[config.mk]
export PLATFORM = asap7
export DESIGN_NAME = dram_arbiter
export DESIGN_NICKNAME = d
export VERILOG_FILES = /design/src/rtl/dram_arb_pkg.sv /design/src/rtl/arb_sat_counter.sv /design/src/rtl/dram_arbiter.sv
export SDC_FILE = /design/constraint.sdc
export NUM_CORES = 1
export LEC_CHECK = 0
export BUFFER_PORTS_ARGS = -buffer_cell BUFx2_ASAP7_75t_R
export CAP_MARGIN = 20
export CORE_UTILIZATION = 42
export CORNER = BC
export CTS_CLUSTER_SIZE = 28
export DETAILED_ROUTE_END_ITERATION = 8
export GPL_TIMING_DRIVEN = 0
export PLACE_DENSITY_LB_ADDON = 0.08
export SLEW_MARGIN = 15
export SYNTH_ARGS = -nofsm -noshare
export SYNTH_HDL_FRONTEND = slang
export SYNTH_SLANG_ARGS = --single-unit
[constraint.sdc]
# times in ps, capacitances in fF
create_clock -name clk -period 221 [get_ports clk]
set_input_delay 0 -clock clk [delete_from_list [all_inputs] [get_ports clk]]
set_output_delay 0 -clock clk [all_outputs]
set_load 1 [all_outputs]
[src/rtl/dram_arb_pkg.sv]
// dram_arb_pkg
//   Shared types and constants for the data-RAM arbiter: arbitration state
//   enum, default address/data widths and the widths of the starvation and
//   lock counters.
package dram_arb_pkg;

  typedef enum logic {
    S_SHARED = 1'b0,  // CPU has priority, debug wins only when starved
    S_LOCK   = 1'b1   // debug owns the bus for a bounded burst
  } arbState_t;

  localparam int unsigned DEF_ADDR_W   = 12;
  localparam int unsigned DEF_DATA_W   = 32;
  localparam int unsigned STARVE_CNT_W = 4;
  localparam int unsigned LOCK_CNT_W   = 8;

endpackage

[src/rtl/arb_sat_counter.sv]
// arb_sat_counter
//   Saturating up-counter with clear, load and increment controls.
//   Priority: clr > load > inc. Increment stops at MAX.
// Ports:
//   clk, rstn  - clock, asynchronous active-low reset
//   inc        - count up by one (saturating at MAX)
//   clr        - synchronous clear to zero
//   load       - synchronous load of loadVal
//   loadVal    - value used by load
//   count      - current count
module arb_sat_counter
  import dram_arb_pkg::*;
#(
  parameter int unsigned WIDTH = STARVE_CNT_W,
  parameter int unsigned MAX   = 15
) (
  input  logic             clk,
  input  logic             rstn,
  input  logic             inc,
  input  logic             clr,
  input  logic             load,
  input  logic [WIDTH-1:0] loadVal,
  output logic [WIDTH-1:0] count
);

  localparam logic [WIDTH-1:0] TOP = WIDTH'(MAX);

  always_ff @(posedge clk or negedge rstn) begin
    if (!rstn) begin
      count <= '0;
    end else if (clr) begin
      count <= '0;
    end else if (load) begin
      count <= loadVal;
    end else if (inc && (count != TOP)) begin
      count <= count + WIDTH'(1);
    end
  end

endmodule

[src/rtl/dram_arbiter.sv]
// dram_arbiter
//   Shares a single-port data RAM between the core's load/store port (CPU,
//   zero-latency, default priority) and a debug/loader port. A saturating
//   starvation counter forces a debug grant after STARVE_MAX denied cycles;
//   a bounded lock mode lets debug run uninterrupted bursts of up to
//   LOCK_MAX locked cycles.
// Ports:
//   clk, rstn              - clock, asynchronous active-low reset
//   i_Cpu* / o_Cpu*        - core request, grant, stall, combinational read data
//   i_Dbg* / o_Dbg*        - debug request/lock, grant, registered read data
//   o_Ram* / i_RamRdata    - RAM address/write port, asynchronous read data
//   o_StallCnt, o_DbgGntCnt- statistics counters
// Configuration:
//   DRAM_ARB_STATS_EN - when defined, o_StallCnt counts CPU stall cycles and
//   o_DbgGntCnt counts debug grants; otherwise both are tied to zero.
module dram_arbiter
  import dram_arb_pkg::*;
#(
  parameter int unsigned ADDR_W     = DEF_ADDR_W,
  parameter int unsigned DATA_W     = DEF_DATA_W,
  parameter int unsigned STARVE_MAX = 4,
  parameter int unsigned LOCK_MAX   = 64
) (
  input  logic              clk,
  input  logic              rstn,
  input  logic              i_CpuReq_1,
  input  logic              i_CpuWe_1,
  input  logic [ADDR_W-1:0] i_CpuAddr,
  input  logic [DATA_W-1:0] i_CpuWdata,
  output logic              o_CpuGnt_1,
  output logic              o_CpuStall_1,
  output logic [DATA_W-1:0] o_CpuRdata,
  input  logic              i_DbgReq_1,
  input  logic              i_DbgWe_1,
  input  logic              i_DbgLock_1,
  input  logic [ADDR_W-1:0] i_DbgAddr,
  input  logic [DATA_W-1:0] i_DbgWdata,
  output logic              o_DbgGnt_1,
  output logic              o_DbgRvalid_1,
  output logic [DATA_W-1:0] o_DbgRdata,
  output logic [ADDR_W-1:0] o_RamAddr,
  output logic [DATA_W-1:0] o_RamWdata,
  output logic              o_RamWe_1,
  input  logic [DATA_W-1:0] i_RamRdata,
  output logic [31:0]       o_StallCnt,
  output logic [31:0]       o_DbgGntCnt
);

  localparam logic [STARVE_CNT_W-1:0] STARVE_TOP = STARVE_CNT_W'(STARVE_MAX);
  localparam logic [LOCK_CNT_W-1:0]   LOCK_TOP   = LOCK_CNT_W'(LOCK_MAX);

  arbState_t               state, stateNext;
  logic [STARVE_CNT_W-1:0] starveCnt;
  logic [LOCK_CNT_W-1:0]   lockCnt;
  logic                    starveFull, lockFull;
  logic                    cpuGnt, dbgGnt;
  logic                    enterLock, leaveLock, forcedExit;

  assign starveFull = (starveCnt == STARVE_TOP);
  assign lockFull   = (lockCnt == LOCK_TOP);

  // State register
  always_ff @(posedge clk or negedge rstn) begin
    if (!rstn) state <= S_SHARED;
    else       state <= stateNext;
  end

  // Next-state logic
  always_comb begin
    stateNext = state;
    case (state)
      S_SHARED: if (dbgGnt && i_DbgLock_1)        stateNext = S_LOCK;
      S_LOCK:   if (!i_DbgLock_1 || lockFull)     stateNext = S_SHARED;
      default:                                    stateNext = S_SHARED;
    endcase
  end

  // Grant logic; gated by rstn so nothing reaches the RAM while in reset
  always_comb begin
    cpuGnt = 1'b0;
    dbgGnt = 1'b0;
    if (rstn) begin
      case (state)
        S_SHARED: begin
          dbgGnt = i_DbgReq_1 && (!i_CpuReq_1 || starveFull);
          cpuGnt = i_CpuReq_1 && !dbgGnt;
        end
        S_LOCK:  dbgGnt = i_DbgReq_1;
        default: ;
      endcase
    end
  end

  assign o_CpuGnt_1   = cpuGnt;
  assign o_DbgGnt_1   = dbgGnt;
  assign o_CpuStall_1 = i_CpuReq_1 & ~cpuGnt;
  assign o_CpuRdata   = i_RamRdata;

  // RAM port mux: idle cycles keep the CPU address so reads stay zero-latency
  always_comb begin
    o_RamAddr  = i_CpuAddr;
    o_RamWdata = i_CpuWdata;
    o_RamWe_1  = 1'b0;
    if (dbgGnt) begin
      o_RamAddr  = i_DbgAddr;
      o_RamWdata = i_DbgWdata;
      o_RamWe_1  = i_DbgWe_1;
    end else if (cpuGnt) begin
      o_RamWe_1  = i_CpuWe_1;
    end
  end

  assign enterLock  = (state == S_SHARED) && (stateNext == S_LOCK);
  assign leaveLock  = (state == S_LOCK) && (stateNext == S_SHARED);
  // Hitting the lock limit clears starvation so the CPU gets the next cycle
  assign forcedExit = (state == S_LOCK) && lockFull;

  arb_sat_counter #(
    .WIDTH (STARVE_CNT_W),
    .MAX   (STARVE_MAX)
  ) u_starveCnt (
    .clk     (clk),
    .rstn    (rstn),
    .inc     (i_DbgReq_1 && !dbgGnt),
    .clr     (dbgGnt || forcedExit),
    .load    (1'b0),
    .loadVal ('0),
    .count   (starveCnt)
  );

  arb_sat_counter #(
    .WIDTH (LOCK_CNT_W),
    .MAX   (LOCK_MAX)
  ) u_lockCnt (
    .clk     (clk),
    .rstn    (rstn),
    .inc     (state == S_LOCK),
    .clr     (leaveLock),
    .load    (enterLock),
    .loadVal (LOCK_CNT_W'(1)),
    .count   (lockCnt)
  );

  // Debug read return path
  always_ff @(posedge clk or negedge rstn) begin
    if (!rstn) begin
      o_DbgRvalid_1 <= 1'b0;
      o_DbgRdata    <= '0;
    end else begin
      o_DbgRvalid_1 <= dbgGnt && !i_DbgWe_1;
      if (dbgGnt && !i_DbgWe_1) o_DbgRdata <= i_RamRdata;
    end
  end

`ifdef DRAM_ARB_STATS_EN
  logic [31:0] stallCnt, dbgGntCnt;

  always_ff @(posedge clk or negedge rstn) begin
    if (!rstn) begin
      stallCnt  <= '0;
      dbgGntCnt <= '0;
    end else begin
      if (o_CpuStall_1) stallCnt  <= stallCnt + 32'd1;
      if (dbgGnt)       dbgGntCnt <= dbgGntCnt + 32'd1;
    end
  end

  assign o_StallCnt  = stallCnt;
  assign o_DbgGntCnt = dbgGntCnt;
`else
  assign o_StallCnt  = '0;
  assign o_DbgGntCnt = '0;
`endif

endmodule

# ---- Yosys cells after proc, flatten, opt, wreduce, memory -nomap -nowiden
# Index checks and enable logic that the tools add are counted.
dict set report word_totals {
  ff_bits 46
  out_inout_bits 177
}
dict set report classes {
  addsub 2
  eq_ne 4
  muxes 16
  bitwise 4
  n_reduce_logical 20
}
# op n
set ops {}
lappend ops {{2-to-1 mux 32 bit} 1}
lappend ops {{2-to-1 mux 8 bit} 3}
lappend ops {{2-to-1 mux 12 bit} 1}
lappend ops {{logical AND 1 bit} 10}
lappend ops {{adder 8 x 1 -> 8 bit, second input constant} 1}
lappend ops {{== test 8 x 7 -> 1 bit, second input constant} 1}
lappend ops {{2-to-1 mux 4 bit} 2}
lappend ops {{!= test 8 x 7 -> 1 bit, second input constant} 1}
lappend ops {{2-to-1 mux 1 bit} 7}
lappend ops {{zero test 1 bit} 5}
lappend ops {{adder 4 x 1 -> 4 bit, second input constant} 1}
lappend ops {{== test 4 x 3 -> 1 bit, second input constant} 1}
lappend ops {{!= test 4 x 3 -> 1 bit, second input constant} 1}
lappend ops {{case mux 1 bit (2 select lines)} 2}
lappend ops {{logical OR 1 bit} 3}
lappend ops {{inverter 1 bit} 3}
lappend ops {{nonzero test 3 bit} 1}
lappend ops {{nonzero test 2 bit} 1}
lappend ops {{bitwise AND 1 bit} 1}

# ---- Depth between registers and ports, before layout
# Gate-level depths: netlist of run 1.
dict set report logic_depth {
  depth_word 11
  ltp_mapped 7
}

# ---- Cells and area by module
# From an unflattened synthesis of run 1, not the netlist that was laid out.
dict set report hier_totals {
  cells_unflattened 468
  area_unflattened_um2 54.937
}
# mod instances cells_each area_each_um2
set by_module_without_submodules {}
lappend by_module_without_submodules {dram_arbiter 1 368 42.267}
lappend by_module_without_submodules {{arb_sat_counter (u_lockCnt)} 1 62 8.048}
lappend by_module_without_submodules {{arb_sat_counter (u_starveCnt)} 1 38 4.622}

# ---- Worst setup path after synthesis of run 1
# OpenSTA, ideal clock, no wires.
dict set report synth_timing {
  path_kind {register to register}
  startpoint {register state}
  endpoint {register u_lockCnt.count[3]}
  setup_time_ps 14.7
  t_arrival_ps 172.0
  setup_slack_ps 34.4
  path_stages_with_launch 6
  path_cell_list {DFFASRHQNx1 AND2x2 OA31x2 OR4x1 XOR2x2 AND2x2}
}
dict set report synth_between {
  elab_chain_cells 9
  elab_cells_between_ends 13
  cone_classes {6 x mux; 2 x bitwise; 5 x reduce/logical}
}
# element line_no
set synth_rtl {}
lappend synth_rtl {{from (decl)} dram_arbiter.sv:52} ;# arbState_t state, stateNext;
lappend synth_rtl {{from (signal assigned)} dram_arbiter.sv:65} ;# else state <= stateNext;
lappend synth_rtl {{inverter 1 bit} n/a}
lappend synth_rtl {{case mux 1 bit (2 select lines)} dram_arbiter.sv:83} ;# case (state)
lappend synth_rtl {{2-to-1 mux 1 bit} dram_arbiter.sv:82} ;# if (rstn) begin
lappend synth_rtl {{logical AND 1 bit} dram_arbiter.sv:72} ;# S_SHARED: if (dbgGnt && i_DbgLock_1) stateNext = S_LOCK;
lappend synth_rtl {{2-to-1 mux 1 bit} dram_arbiter.sv:72}
lappend synth_rtl {{case mux 1 bit (2 select lines)} dram_arbiter.sv:71} ;# case (state)
lappend synth_rtl {{logical AND 1 bit / inverter 1 bit (equally long branches)} {dram_arbiter.sv:113, dram_arbiter.sv:114}}
lappend synth_rtl {{2-to-1 mux 8 bit / logical AND 1 bit (equally long branches)} {arb_sat_counter.sv:33, dram_arbiter.sv:114}}
lappend synth_rtl {{2-to-1 mux 8 bit / nonzero test 3 bit (equally long branches)} n/a}
lappend synth_rtl {{to (signal assigned)} arb_sat_counter.sv:34} ;# count <= loadVal;
lappend synth_rtl {{to (signal assigned)} arb_sat_counter.sv:36} ;# count <= count + WIDTH'(1);
lappend synth_rtl {{to (decl)} arb_sat_counter.sv:23} ;# output logic [WIDTH-1:0] count
# Several ways; a longest one is shown, not always the timed one.
# A chain may end at the register's enable or synchronous reset.

# ---- Worst setup path after layout of run 1
dict set report layout_timing {
  startpoint {register u_starveCnt.count[0]}
  endpoint {output port o_RamWdata[17]}
}
dict set report layout_between {
  elab_chain_cells 6
}
# element line_no
set layout_rtl {}
lappend layout_rtl {{from (decl)} arb_sat_counter.sv:23}
lappend layout_rtl {{from (signal assigned)} arb_sat_counter.sv:34}
lappend layout_rtl {{from (signal assigned)} arb_sat_counter.sv:36}
lappend layout_rtl {{== test 4 x 3 -> 1 bit} dram_arbiter.sv:59} ;# assign starveFull = (starveCnt == STARVE_TOP);
lappend layout_rtl {{logical OR 1 bit} dram_arbiter.sv:85} ;# dbgGnt = i_DbgReq_1 && (!i_CpuReq_1 || starveFull);
lappend layout_rtl {{logical AND 1 bit} dram_arbiter.sv:85}
lappend layout_rtl {{case mux 1 bit (2 select lines)} dram_arbiter.sv:83}
lappend layout_rtl {{2-to-1 mux 1 bit} dram_arbiter.sv:82}
lappend layout_rtl {{2-to-1 mux 32 bit} dram_arbiter.sv:104} ;# if (dbgGnt) begin
lappend layout_rtl {{to (decl)} dram_arbiter.sv:42} ;# output logic [DATA_W-1:0] o_RamWdata,
# Every way passes these cells.

==> key figures, run 1 <==
Drt
  – DRC errors left: 0
  – Via count: between 5000 and 6000
  – Initial DRT Pass Iterations: 3
  – DR vias/cell: between 5 and 6
  – Iter 0 DRT Violations: 107
  – DRT Wirelength: ~1600 um
  – Avg WL per Cell: 1.647 um
  – Post-route ant nets: 0

Critical path
  – CP delay by family, top: buffers and inverters
  – R2R Setup Slk: 18 ps
  – Cells along the critical path: AND2x4 > AO31x2 > BUFx6f > NAND2x2 > BUFx6f > BUFx12f > AO21x1 > BUFx2
  – Crit path capture type: output port
  – R2r startpoint: u_starveCnt.count[0]
  – Crit path largest cell delay: 48 ps
  – Capture point of the worst reg-to-reg path: o_DbgRdata[11]
  – Critical path class: register to output port
  – Worst path most repeated cell: BUFx6f
  – Worst R2R Path Depth: 8
  – CP Buf/Inv Count: 4
  – WP data required: 221 ps
  – Startpoint Class: register
  – CP max stage cell: DFFASRHQNx1
  – Worst-path maximum fanout: 10
  – Crit path arrival time: 215 ps

Cells and area
  – Antenna cells: 0
  – Layout area overhead: 69.37%
  – Multi-input logic area: 19.93 um2
  – Fin area: slightly above 80 um2
  – Share of cells above drive strength 1: 0.5862
  – Register area: 17.44 um2
  – Layout Cells excl Fill: 960
  – Nets: 1008
  – Fillers: 632

Timing
  – Final setup vio count: 0
  – Final Skew: 2.353 ps
  – Max frequency: approximately 4700 MHz
  – Hold_ws: 0.1167 ps
  – Post-layout minimum cycle time: 215.0 ps
  – Worst Tran Pin Value: 158.6 ps
  – Setup TNS: 0 ps
  – Rel. slew slack: 0.5043
  – Final hold viol count: 0
  – Max Slew Vio Count: 0
  – Final period util: 0.9729

Logic synthesis
  – Mapped Cells: 419
  – Yosys reg bits: 46
  – Post-synth top area share: 0.3567
  – Netlist Area Pre-Place: just under 50 um2
  – Syn avg cell area: 0.1167 um2
  – Yosys Warn Count: 1
  – Largest area contributor in the netlist: DFFASRHQNx1
  – Post-synthesis sequential area ratio: 0.3567
  – Largest cells by area after synthesis: DFFASRHQNx1 36%, BUFx2 16%, AND3x1 10%
  – Post-synthesis cell type count: 32

Placement
  – DP Wirelength: 1252 um
  – Inst Count DP: 844
  – GP Congestion: 0.5550
  – Input/output buffers: roughly 240
  – Placement Cell Area: 73.31 um2

Clock tree
  – CTS tree: done
  – Later-pin clock latency in the skew report: 42 ps
  – CTS Sinks: 46
  – Worst-path clk slew: 19 ps
  – Clock tree buffer depth: 2
  – Root buffer cell: BUFx4
  – Total CTS buffers: 5
  – Htree depth: 2

Pwr
  – Gate power share: 0.531
  – Switching power total: 0.0004809 W
  – Peak supply drop: 8.353 mV
  – P_leak: 45.37 nW
  – Net Sw Frac: 0.3306
  – PwrDens: between 15000 and 20000 nW/um2
  – Flop pwr share: 0.325
  – Clock group share of total power: 0.144
  – Internal: 0.0009737 W

Floorplanning
  – Initial core utilization: 0.4320
  – Die Width: 12.79 um
  – Std-Cell Rows: 39
  – Core Area: between 100 and 150 um2
  – IO Count: between 300 and 400
  – Die area: 163.5 um2
  – DIE HEIGHT: roughly 13 um

Worst hold path
  – Hold Crit Class: primary input to asynchronous set/reset pin

GRT
  – Vias in the first global route: 5241
  – GRT overflow: 0
  – Largest net degree at the start of global routing: 47
  – Gr usage total: 0.1135
  – First-pass GRT wire length: roughly 2400 um

Status
  – Status: completed

Job
  – Max-cap viol count: 0
[worst max path at each step]
stage	from	cells past startpoint	to	slack (ps)
6_report	u_starveCnt.count[0]	8	o_RamWdata[17]	6
5_1_grt	u_starveCnt.count[0]	8	o_RamAddr[9]	-2
4_1_cts	u_starveCnt.count[0]	8	o_RamWdata[29]	-1
3_5_place_dp	rstn	6	u_lockCnt.count[3]	4
3_3_place_gp	rstn	6	u_lockCnt.count[3]	5
2_1_floorplan	state	5	u_lockCnt.count[3]	34
[through the flow]
step	util	total power, W	setup WS [ps]
global route	0.7317	0.001510	-1.705
CTS	0.7245	0.001441	-1.356
floorplan	-	0.0008925	34.37
detailed placement	0.6479	0.001122	4.128
finish	0.7317	0.001455	5.998
global placement	0.6479	0.001116	5.243
[metal layers]
metal,vias up,wire [um],track usage
M2,2509,479,0.2110
M1,2076,-,-
M6,0,0,0
M4,208,221,0.06364
M5,0,171,0.06045
M7,-,0,0
M3,464,708,0.2258
[registers in the layout, summed over array words and instances (netlist names)]
register	cells
o_DbgRdata	32
o_DbgRvalid_1	1
state	1
u_lockCnt.count	8
u_starveCnt.count	4
[final cells by class]
class	count	share of cell area
Inverter	41	0.02166
Timing Repair Buffer	347	0.3074
Tap cell	78	0.02747
Sequential cell	46	0.2106
Buffer	118	0.1220
Tie cell	110	0.05811
Clock buffer	8	0.01197
Multi-Input combinational cell	212	0.2407
[cell usage after synthesis, drive strengths merged]
master / n
AO32: 1
XOR2: 1
OR5: 1
AND2: 9
OAI21: 4
AND3: 57
AO31: 1
DFFASRHQN: 46
AND5: 1
NAND3: 1
OA31: 1
OR3: 6
XNOR2: 2
OR2: 2
OR4: 2
OA211: 1
NAND2: 10
OA21: 2
TIEHI: 1
BUF: 118
INV: 41
AO21: 78
NOR2: 32
TIELO: 1
[layout by cell type, fill, tap and decap left out, types with 2 or more instances in the layout]
cell         count
AND2x2           7
AND2x4           2
AND3x1          56
AO21x1          55
AO21x2          23
BUFx12f          6
BUFx2          446
BUFx3            8
BUFx4            5
BUFx6f           5
DFFASRHQNx1     46
INVx1           41
NAND2x1          9
NOR2x1          32
OA21x2           2
OAI21x1          4
OR2x2            2
OR3x1            6
OR4x1            2
TIEHIx1         46
TIELOx1         64
XNOR2x2          2
[logic make-up after synthesis]
logic type / after synthesis / synth area share
xor+xnor: 3 / 0.009842
compound gates: 88 / 0.1742
simple gates: 121 / 0.2237
other cells: 2 / 0.001789
buf+inv: 159 / 0.2338
flops: 46 / 0.3567
[timing repair]
item / in CTS / in global routing
setup buffers: 4 / 3
pin swaps: 0 / 4
gates resized for setup: 4 / 6
endpoints found under the setup margin: 41 / 40
hold buffers: 99 / 0
cloned: 0 / 2
endpoints found under the hold margin: 81 / 0
[power groups by stage]
stage	Combinational, W	Sequential [W]	Clock, W
final	0.000772	0.000473	0.000210
after global routing	0.000811	0.000478	0.000221
after CTS	0.000756	0.000473	0.000212
after detailed placement	0.000633	0.000489	0
after global placement	0.000628	0.000488	0
after floorplan	0.000411	0.000481	0
Note: power is estimated with default switching activity, not from simulation.
==> inputs of run 2 (changes only) <==
Settings changed: CORE_UTILIZATION 42 to 44, SYNTH_HIERARCHICAL set to 1, SYNTH_MINIMUM_KEEP_SIZE set to 0.
==> key figures, run 2 <==
Drt
  – DRC errors left: 0 (unchanged)
  – DRT Wirelength: 1851 um (+17%)
  – Initial DRT Pass Iterations: 4 (+1)
  – DR vias/cell: 5.814 (+6.2%)
  – Iter 0 DRT Violations: 119 (+11%)
  – Post-route ant nets: 0 (unchanged)
  – Avg WL per Cell: 1.776 um (+7.9%)
  – Via count: 6058 (+15%)

Timing
  – Final Skew: 2.717 ps (+0.3644 ps)
  – Post-layout minimum cycle time: 222.5 ps (+7.498 ps)
  – Final period util: 1.007 (+0.03393)
  – Worst setup margin: -1.500 ps (-7.498 ps)
  – Max frequency: 4494 MHz (-3.4%)
  – RSZ-0062 raised after global routing: yes
  – Max Slew Vio Count: 0 (unchanged)
  – Rel. slew slack: 0.5054 (+0.001126)
  – Hold_ws: 2.366 ps (+2.249 ps)
  – Final hold viol count: 0 (unchanged)
  – Worst Tran Pin Value: 158.3 ps (-0.3602 ps)
  – Final setup vio count: 6 (+6)

Cells and area
  – Fillers: 665 (+5.2%)
  – Fin area: 92.45 um2 (+12%)
  – Multi-input logic area: 24.47 um2 (+23%)
  – Most frequent cells in the layout: 403 x BUFx2, 78 x TIELOx1, 68 x BUFx3
  – Most common cell after layout, fill and taps aside: BUFx2
  – Top reg by flops: o_DbgRdata
  – Register area: 17.44 um2 (unchanged)
  – Antenna cells: 0 (unchanged)
  – Max reg flops: 32 (unchanged)
  – Nets: 1086 (+7.7%)
  – Layout area overhead: 68.29%
  – Leading registers by flop count: o_DbgRdata x32, u_lockCnt/count x8, u_starveCnt/count x4
  – Share of cells above drive strength 1: 0.5802 (-0.005959)

Critical path
  – Worst R2R Path Depth: 10 (+2)
  – Critical path class: register to register
  – Crit path arrival time: 253 ps (+38 ps)
  – Crit path capture type: register
  – Worst-path maximum fanout: 8 (-2)
  – WP data required: 252 ps (+31 ps)
  – Startpoint Class: register

Clock tree
  – Root buffer cell: BUFx4
  – Later-pin clock latency in the skew report: 43 ps (about the same)
  – Clock tree buffer depth: 2 (unchanged)
  – CTS Sinks: 46 (unchanged)
  – Worst-path clk slew: 21 ps (+2 ps)
  – Htree depth: 2 (unchanged)
  – CTS tree: done
  – Total CTS buffers: 5 (unchanged)

Logic synthesis
  – Post-synth top area share: 0.3174 (-0.03929)
  – Post-synthesis cell type count: 40 (+25%)
  – Count leader, synth: BUFx2
  – Post-synth top cells: 112 x BUFx2, 57 x INVx1, 52 x AND3x1
  – Mapped Cells: 468 (+12%)
  – Syn avg cell area: 0.1174 um2 (+0.61%)
  – Yosys Warn Count: 34 (+33)
  – Share of flip-flops with an asynchronous set or reset: 1.000 (unchanged)
  – Yosys reg bits: 46 (unchanged)
  – Post-synthesis sequential area ratio: 0.3174 (-0.03929)
  – Largest area contributor in the netlist: DFFASRHQNx1
  – Netlist Area Pre-Place: 54.94 um2 (+12%)
  – Largest cells by area after synthesis: DFFASRHQNx1 32%, BUFx2 15%, OAI22x1 8.5%
  – Synth Flop Type: DFFASRHQNx1

Floorplanning
  – Die Width: 13.17 um (+3.0%)
  – Core Area: 123.1 um2 (+8.8%)
  – Initial core utilization: 0.4461 (+0.01409)
  – Std-Cell Rows: 41 (+5.1%)
  – IO Count: 304 (unchanged)
  – DIE HEIGHT: 13.17 um (+3.0%)
  – Die area: 173.5 um2 (+6.1%)

GRT
  – Gr usage total: 0.1240 (+0.01044)
  – First-pass GRT wire length: 2807 um (+15%)
  – GRT overflow: 0 (unchanged)
  – Vias in the first global route: 5769 (+10%)
  – Largest net degree at the start of global routing: 47 (unchanged)

Pwr
  – PwrDens: 13920 nW/um2 (-21%)
  – P_leak: 52.86 nW (+16%)
  – Total power: 0.001287 W (-12%)
  – Peak supply drop: 8.216 mV (-1.6%)

Worst hold path
  – Hold Crit Class: primary input to asynchronous set/reset pin

Status
  – Status: finished, violations left
  – Failing checks: setup timing

Placement
  – Placement Cell Area: 80.57 um2 (+9.9%)
  – GP Congestion: 0.5778 (+4.1%)
  – Input/output buffers: 239 (unchanged)
  – Post-Place Worst Slack: -32.32 ps (-36.45 ps)
  – DP Wirelength: 1367 um (+9.2%)

Job
  – Max-cap viol count: 0 (unchanged)
[run 2: changes by cell type in the layout (fill, tap and decap cells not counted), sizes merged, moves of 14 or more]
| cell | before | now |
|---|---|---|
| OAI22 | 0 | 32 |
| AO21 | 78 | 48 |
| NAND2 | 10 | 38 |
| NOR2 | 32 | 5 |
| BUF | 473 | 496 |
| INV | 41 | 61 |
| TIELO | 64 | 78 |
[run 2: what timing repair did]
| item | in CTS | in global routing |
|---|---|---|
| hold buffers | 99 | 0 |
| setup buffers | 19 | 4 |
| setup endpoints to repair | 57 | 53 |
| hold endpoints to repair | 79 | 0 |
| cloned | 0 | 3 |
| pin swaps | 7 | 31 |
| gates resized for setup | 3 | 58 |
[run 2: per-stage QoR]
step,utilization,setup TNS (ps),std cells
6_report,0.7508,-5.230,1042
5_1_grt,0.7508,-351.6,1042
4_1_cts,0.7338,-2.859,1035
3_5_place_dp,0.6543,-223.6,910
3_3_place_gp,0.6543,-189.8,910
2_1_floorplan,-,-17.14,589
[run 2: metal layers]
layer	vias to the layer above	GRT usage	wire length, um
M1	2316	-	-
M2	2953	0.2580	597
M3	574	0.2401	836
M4	213	0.05042	248
M5	2	0.06382	169
M6	0	0	0
M7	-	0	0
[run 2: final cells by class]
cell class | count | share of cell area
clock buffer | 7 | 0.008201
multi-input combinational | 232 | 0.2646
inverter | 60 | 0.02981
buffer | 125 | 0.1202
timing repair buffer | 364 | 0.3025
sequential | 46 | 0.1886
tie | 125 | 0.05914
clock inverter | 1 | 0.001104
tap | 82 | 0.02586
[run 2: cells by family after synthesis]
logic type | Yosys count | synth area share
buffers and inverters | 186 | 0.2394
and+or+nand+nor | 126 | 0.2091
AOI/OAI and AO/OA | 102 | 0.2187
DFF | 46 | 0.3174
xor gates and xnor gates | 4 | 0.01221
other | 4 | 0.003185
[run 2: worst paths after layout]
path                                            from              endpoint  slack [ps]
min in group clk                      i_RamRdata[14]        o_DbgRdata[14]           3
worst min-delay path                            rstn        o_DbgRdata[10]           2
worst max register to register  u_starveCnt/count[1]  u_starveCnt/count[0]          -2
worst min register to register        o_DbgRdata[23]        o_DbgRdata[23]          38
max in group asynchronous                       rstn  u_starveCnt/count[0]         184
worst max-delay path            u_starveCnt/count[1]  u_starveCnt/count[0]          -2
[run 2: power by group]
group | leakage [nW] | total (W) | internal, W | switching (W)
sequential | 5.25 | 0.000430 | 0.000368 | 0.0000613
clock | 0.658 | 0.000191 | 0.0000844 | 0.000106
combinational | 47.0 | 0.000667 | 0.000382 | 0.000285
total | 52.9 | 0.00129 | 0.000835 | 0.000452
[run 2: critical path, cell delays in order, from the launching register on]
cell and delay, ps:
DFFASRHQNx1 53, INVx3 10, NOR2x2 8, AO31x2 22
BUFx6f 22, BUFx12f 16, AOI21x1 12, BUFx3 17
OR4x1 26, INVx1 7, OR3x2 12
==> inputs of run 3 (changes only) <==
Settings changed: BUFFER_PORTS_ARGS -buffer_cell BUFx2_ASAP7_75t_R to -buffer_cell BUFx4_ASAP7_75t_R, CAP_MARGIN 20 to not set.
Clock period 221 ps to 208 ps, I/O delays scaled along.
==> key figures, run 3 (synthesis results as in run 2) <==
Status
  – Status: finished, violations left
  – Failing checks: setup timing

Pwr
  – Switching power total: 0.0005021 W (+11%)
  – Internal: 0.0009711 W (+16%)
  – Net Sw Frac: 0.3408 (-0.01064)
  – Clock group share of total power: 0.131 (-0.017)
  – Flop pwr share: 0.310 (-0.024)
  – P_leak: 61.28 nW (+16%)
  – Gate power share: 0.559 (+0.041)
  – Peak supply drop: 8.371 mV (+1.9%)
  – PwrDens: 14650 nW/um2 (+5.2%)

Cells and area
  – Max reg flops: 32 (unchanged)
  – Nets: 1088 (+0.18%)
  – Top reg by flops: o_DbgRdata
  – Most frequent cells in the layout: 202 x BUFx2, 198 x BUFx4, 78 x TIELOx1
  – Share of cells above drive strength 1: 0.5832 (+0.002952)
  – Fillers: 597 (-10%)
  – Post-layout util: 0.8166 (+0.06583)
  – Most common cell after layout, fill and taps aside: BUFx2
  – Leading registers by flop count: o_DbgRdata x32, u_lockCnt/count x8, u_starveCnt/count x4
  – Layout Cells excl Fill: 1044 (+0.19%)
  – Layout area overhead: 83.04%
  – Antenna cells: 0 (unchanged)

Clock tree
  – Total CTS buffers: 5 (unchanged)
  – Later-pin clock latency in the skew report: 44 ps (about the same)
  – CTS tree: done
  – Worst-path clk slew: 22 ps (about the same)
  – Htree depth: 2 (unchanged)
  – CTS Sinks: 46 (unchanged)
  – Clock tree buffer depth: 2 (unchanged)
  – Root buffer cell: BUFx4

Critical path
  – Crit path capture type: register
  – WP data required: 240 ps (-12 ps)
  – R2R Setup Slk: -18 ps (-17 ps)
  – Crit path arrival time: 258 ps (+5 ps)
  – Startpoint Class: register
  – Critical path class: register to register
  – Worst-path maximum fanout: 6 (-2)

Drt
  – Via count: 6040 (-0.30%)
  – Routed wire length on M3: 916 um (+9.6%)
  – Avg WL per Cell: 1.863 um (+4.9%)
  – DRT Wirelength: 1945 um (+5.1%)
  – Initial DRT Pass Iterations: 4 (unchanged)
  – Post-route ant nets: 0 (unchanged)
  – M4 WL: 247 um (-0.40%)
  – Iter 0 DRT Violations: 97 (-18%)
  – DR vias/cell: 5.785 (-0.49%)
  – M2 wire length: 600 um (+0.50%)
  – DRC errors left: 0 (unchanged)

Timing
  – Final hold viol count: 0 (unchanged)
  – RSZ-0062 raised after global routing: yes
  – Final period util: 1.088 (+0.08075)
  – Rel. slew slack: 0.4869 (-0.01852)
  – Max Slew Vio Count: 0 (unchanged)
  – Hold_ws: 0.5454 ps (-1.820 ps)
  – Final setup vio count: 58 (+52)
  – Worst Tran Pin Value: 164.2 ps (+5.927 ps)
  – Setup TNS: -642.0 ps (-636.8 ps)
  – Worst setup margin: -18.21 ps (-16.71 ps)
  – Post-layout minimum cycle time: 226.2 ps (+3.708 ps)
  – Final Skew: 2.950 ps (+0.2324 ps)
  – Max frequency: 4421 MHz (-1.6%)

GRT
  – Largest net degree at the start of global routing: 47 (unchanged)
  – GRT overflow: 0 (unchanged)
  – First-pass GRT wire length: 2952 um (+5.2%)
  – Vias in the first global route: 5899 (+2.3%)
  – Gr usage total: 0.1312 (+0.007199)

Floorplanning
  – Die Width: 13.17 um (unchanged)
  – Initial core utilization: 0.4461 (unchanged)
  – IO Count: 304 (unchanged)
  – DIE HEIGHT: 13.17 um (unchanged)
  – Die area: 173.5 um2 (unchanged)
  – Std-Cell Rows: 41 (unchanged)
  – Core Area: 123.1 um2 (unchanged)

Placement
  – DP Wirelength: 1451 um (+6.2%)
  – GP Congestion: 0.5671 (-1.9%)
  – Post-Place Worst Slack: -33.61 ps (-1.287 ps)
  – Input/output buffers: 239 (unchanged)
  – Inst Count DP: 910 (unchanged)

Worst hold path
  – Hold Crit Class: primary input to asynchronous set/reset pin

Job
  – Max-cap viol count: 0 (unchanged)
[run 3: cell types whose count changed in the layout (fill, tap and decap cells not counted), sizes merged]
cell | before | now
CKINVDC | 0 | 1
INV | 61 | 62
[run 3: cell type report]
cell class,instances,area (um2),share of cell area
Tap cell,82,2.391,0.02378
Sequential cell,46,17.44,0.1734
Tie cell,125,5.468,0.05437
Clock buffer,5,0.5103,0.005075
Clock inverter,3,0.4957,0.004930
Buffer,125,11.15,0.1109
Multi-Input combinational cell,232,24.52,0.2439
Inverter,60,2.770,0.02755
Timing Repair Buffer,366,35.81,0.3561
[run 3: worst paths after layout]
path | from | to | cells past startpoint
worst min-delay path | rstn | o_DbgRdata[15] | 2
worst max-delay path | u_starveCnt/count[0] | u_lockCnt/count[5] | 10
worst max register to register | u_starveCnt/count[0] | u_lockCnt/count[5] | 10
max in group asynchronous | rstn | u_lockCnt/count[1] | 2
worst min register to register | o_DbgRdata[16] | o_DbgRdata[16] | 1
min in group clk | i_DbgWe_1 | o_DbgRdata[31] | 4
[run 3: per-layer routing]
layer | global-route usage | up-vias | share of wire
M3 | 0.2592 | 508 | 0.47
M6 | 0 | 0 | 0
M5 | 0.06783 | 0 | 0.093
M4 | 0.05133 | 203 | 0.13
M2 | 0.2682 | 3010 | 0.31
M7 | 0 | - | 0
M1 | - | 2319 | -
[run 3: power groups by stage]
stage / Combinational (W) / Clock [W] / Sequential [W]
2_1_floorplan: 0.000378 / 0 / 0.000465
3_3_place_gp: 0.000684 / 0 / 0.000472
3_5_place_dp: 0.000691 / 0 / 0.000474
4_1_cts: 0.000775 / 0.000196 / 0.000455
5_1_grt: 0.000856 / 0.000207 / 0.000461
6_report: 0.000823 / 0.000194 / 0.000456
[run 3: worst max-delay path, cell delays in order, from the launching register on]
cell         delay, ps
DFFASRHQNx1         54
INVx4               12
NOR2x2               8
AO31x2              22
NAND2x2             18
INVx2                9
AND3x4              19
BUFx6f              13
OR4x2               28
AOI21x1              8
AO32x1              19
[run 3: timing repair]
action                                  in CTS  in global routing
endpoints found under the hold margin       79                  0
pin swaps                                   20                 51
hold buffers                                97                  0
cloned                                       0                  5
setup buffers                               23                  2
endpoints found under the setup margin      57                 58
gates resized for setup                     12                 80
[run 3: stage by stage]
stage               instance area [um2]  total power, W
global route                      100.6        0.001525
floorplan                         60.84       0.0008434
detailed placement                87.63        0.001164
finish                            100.6        0.001473
CTS                               97.92        0.001426
global placement                  87.63        0.001156
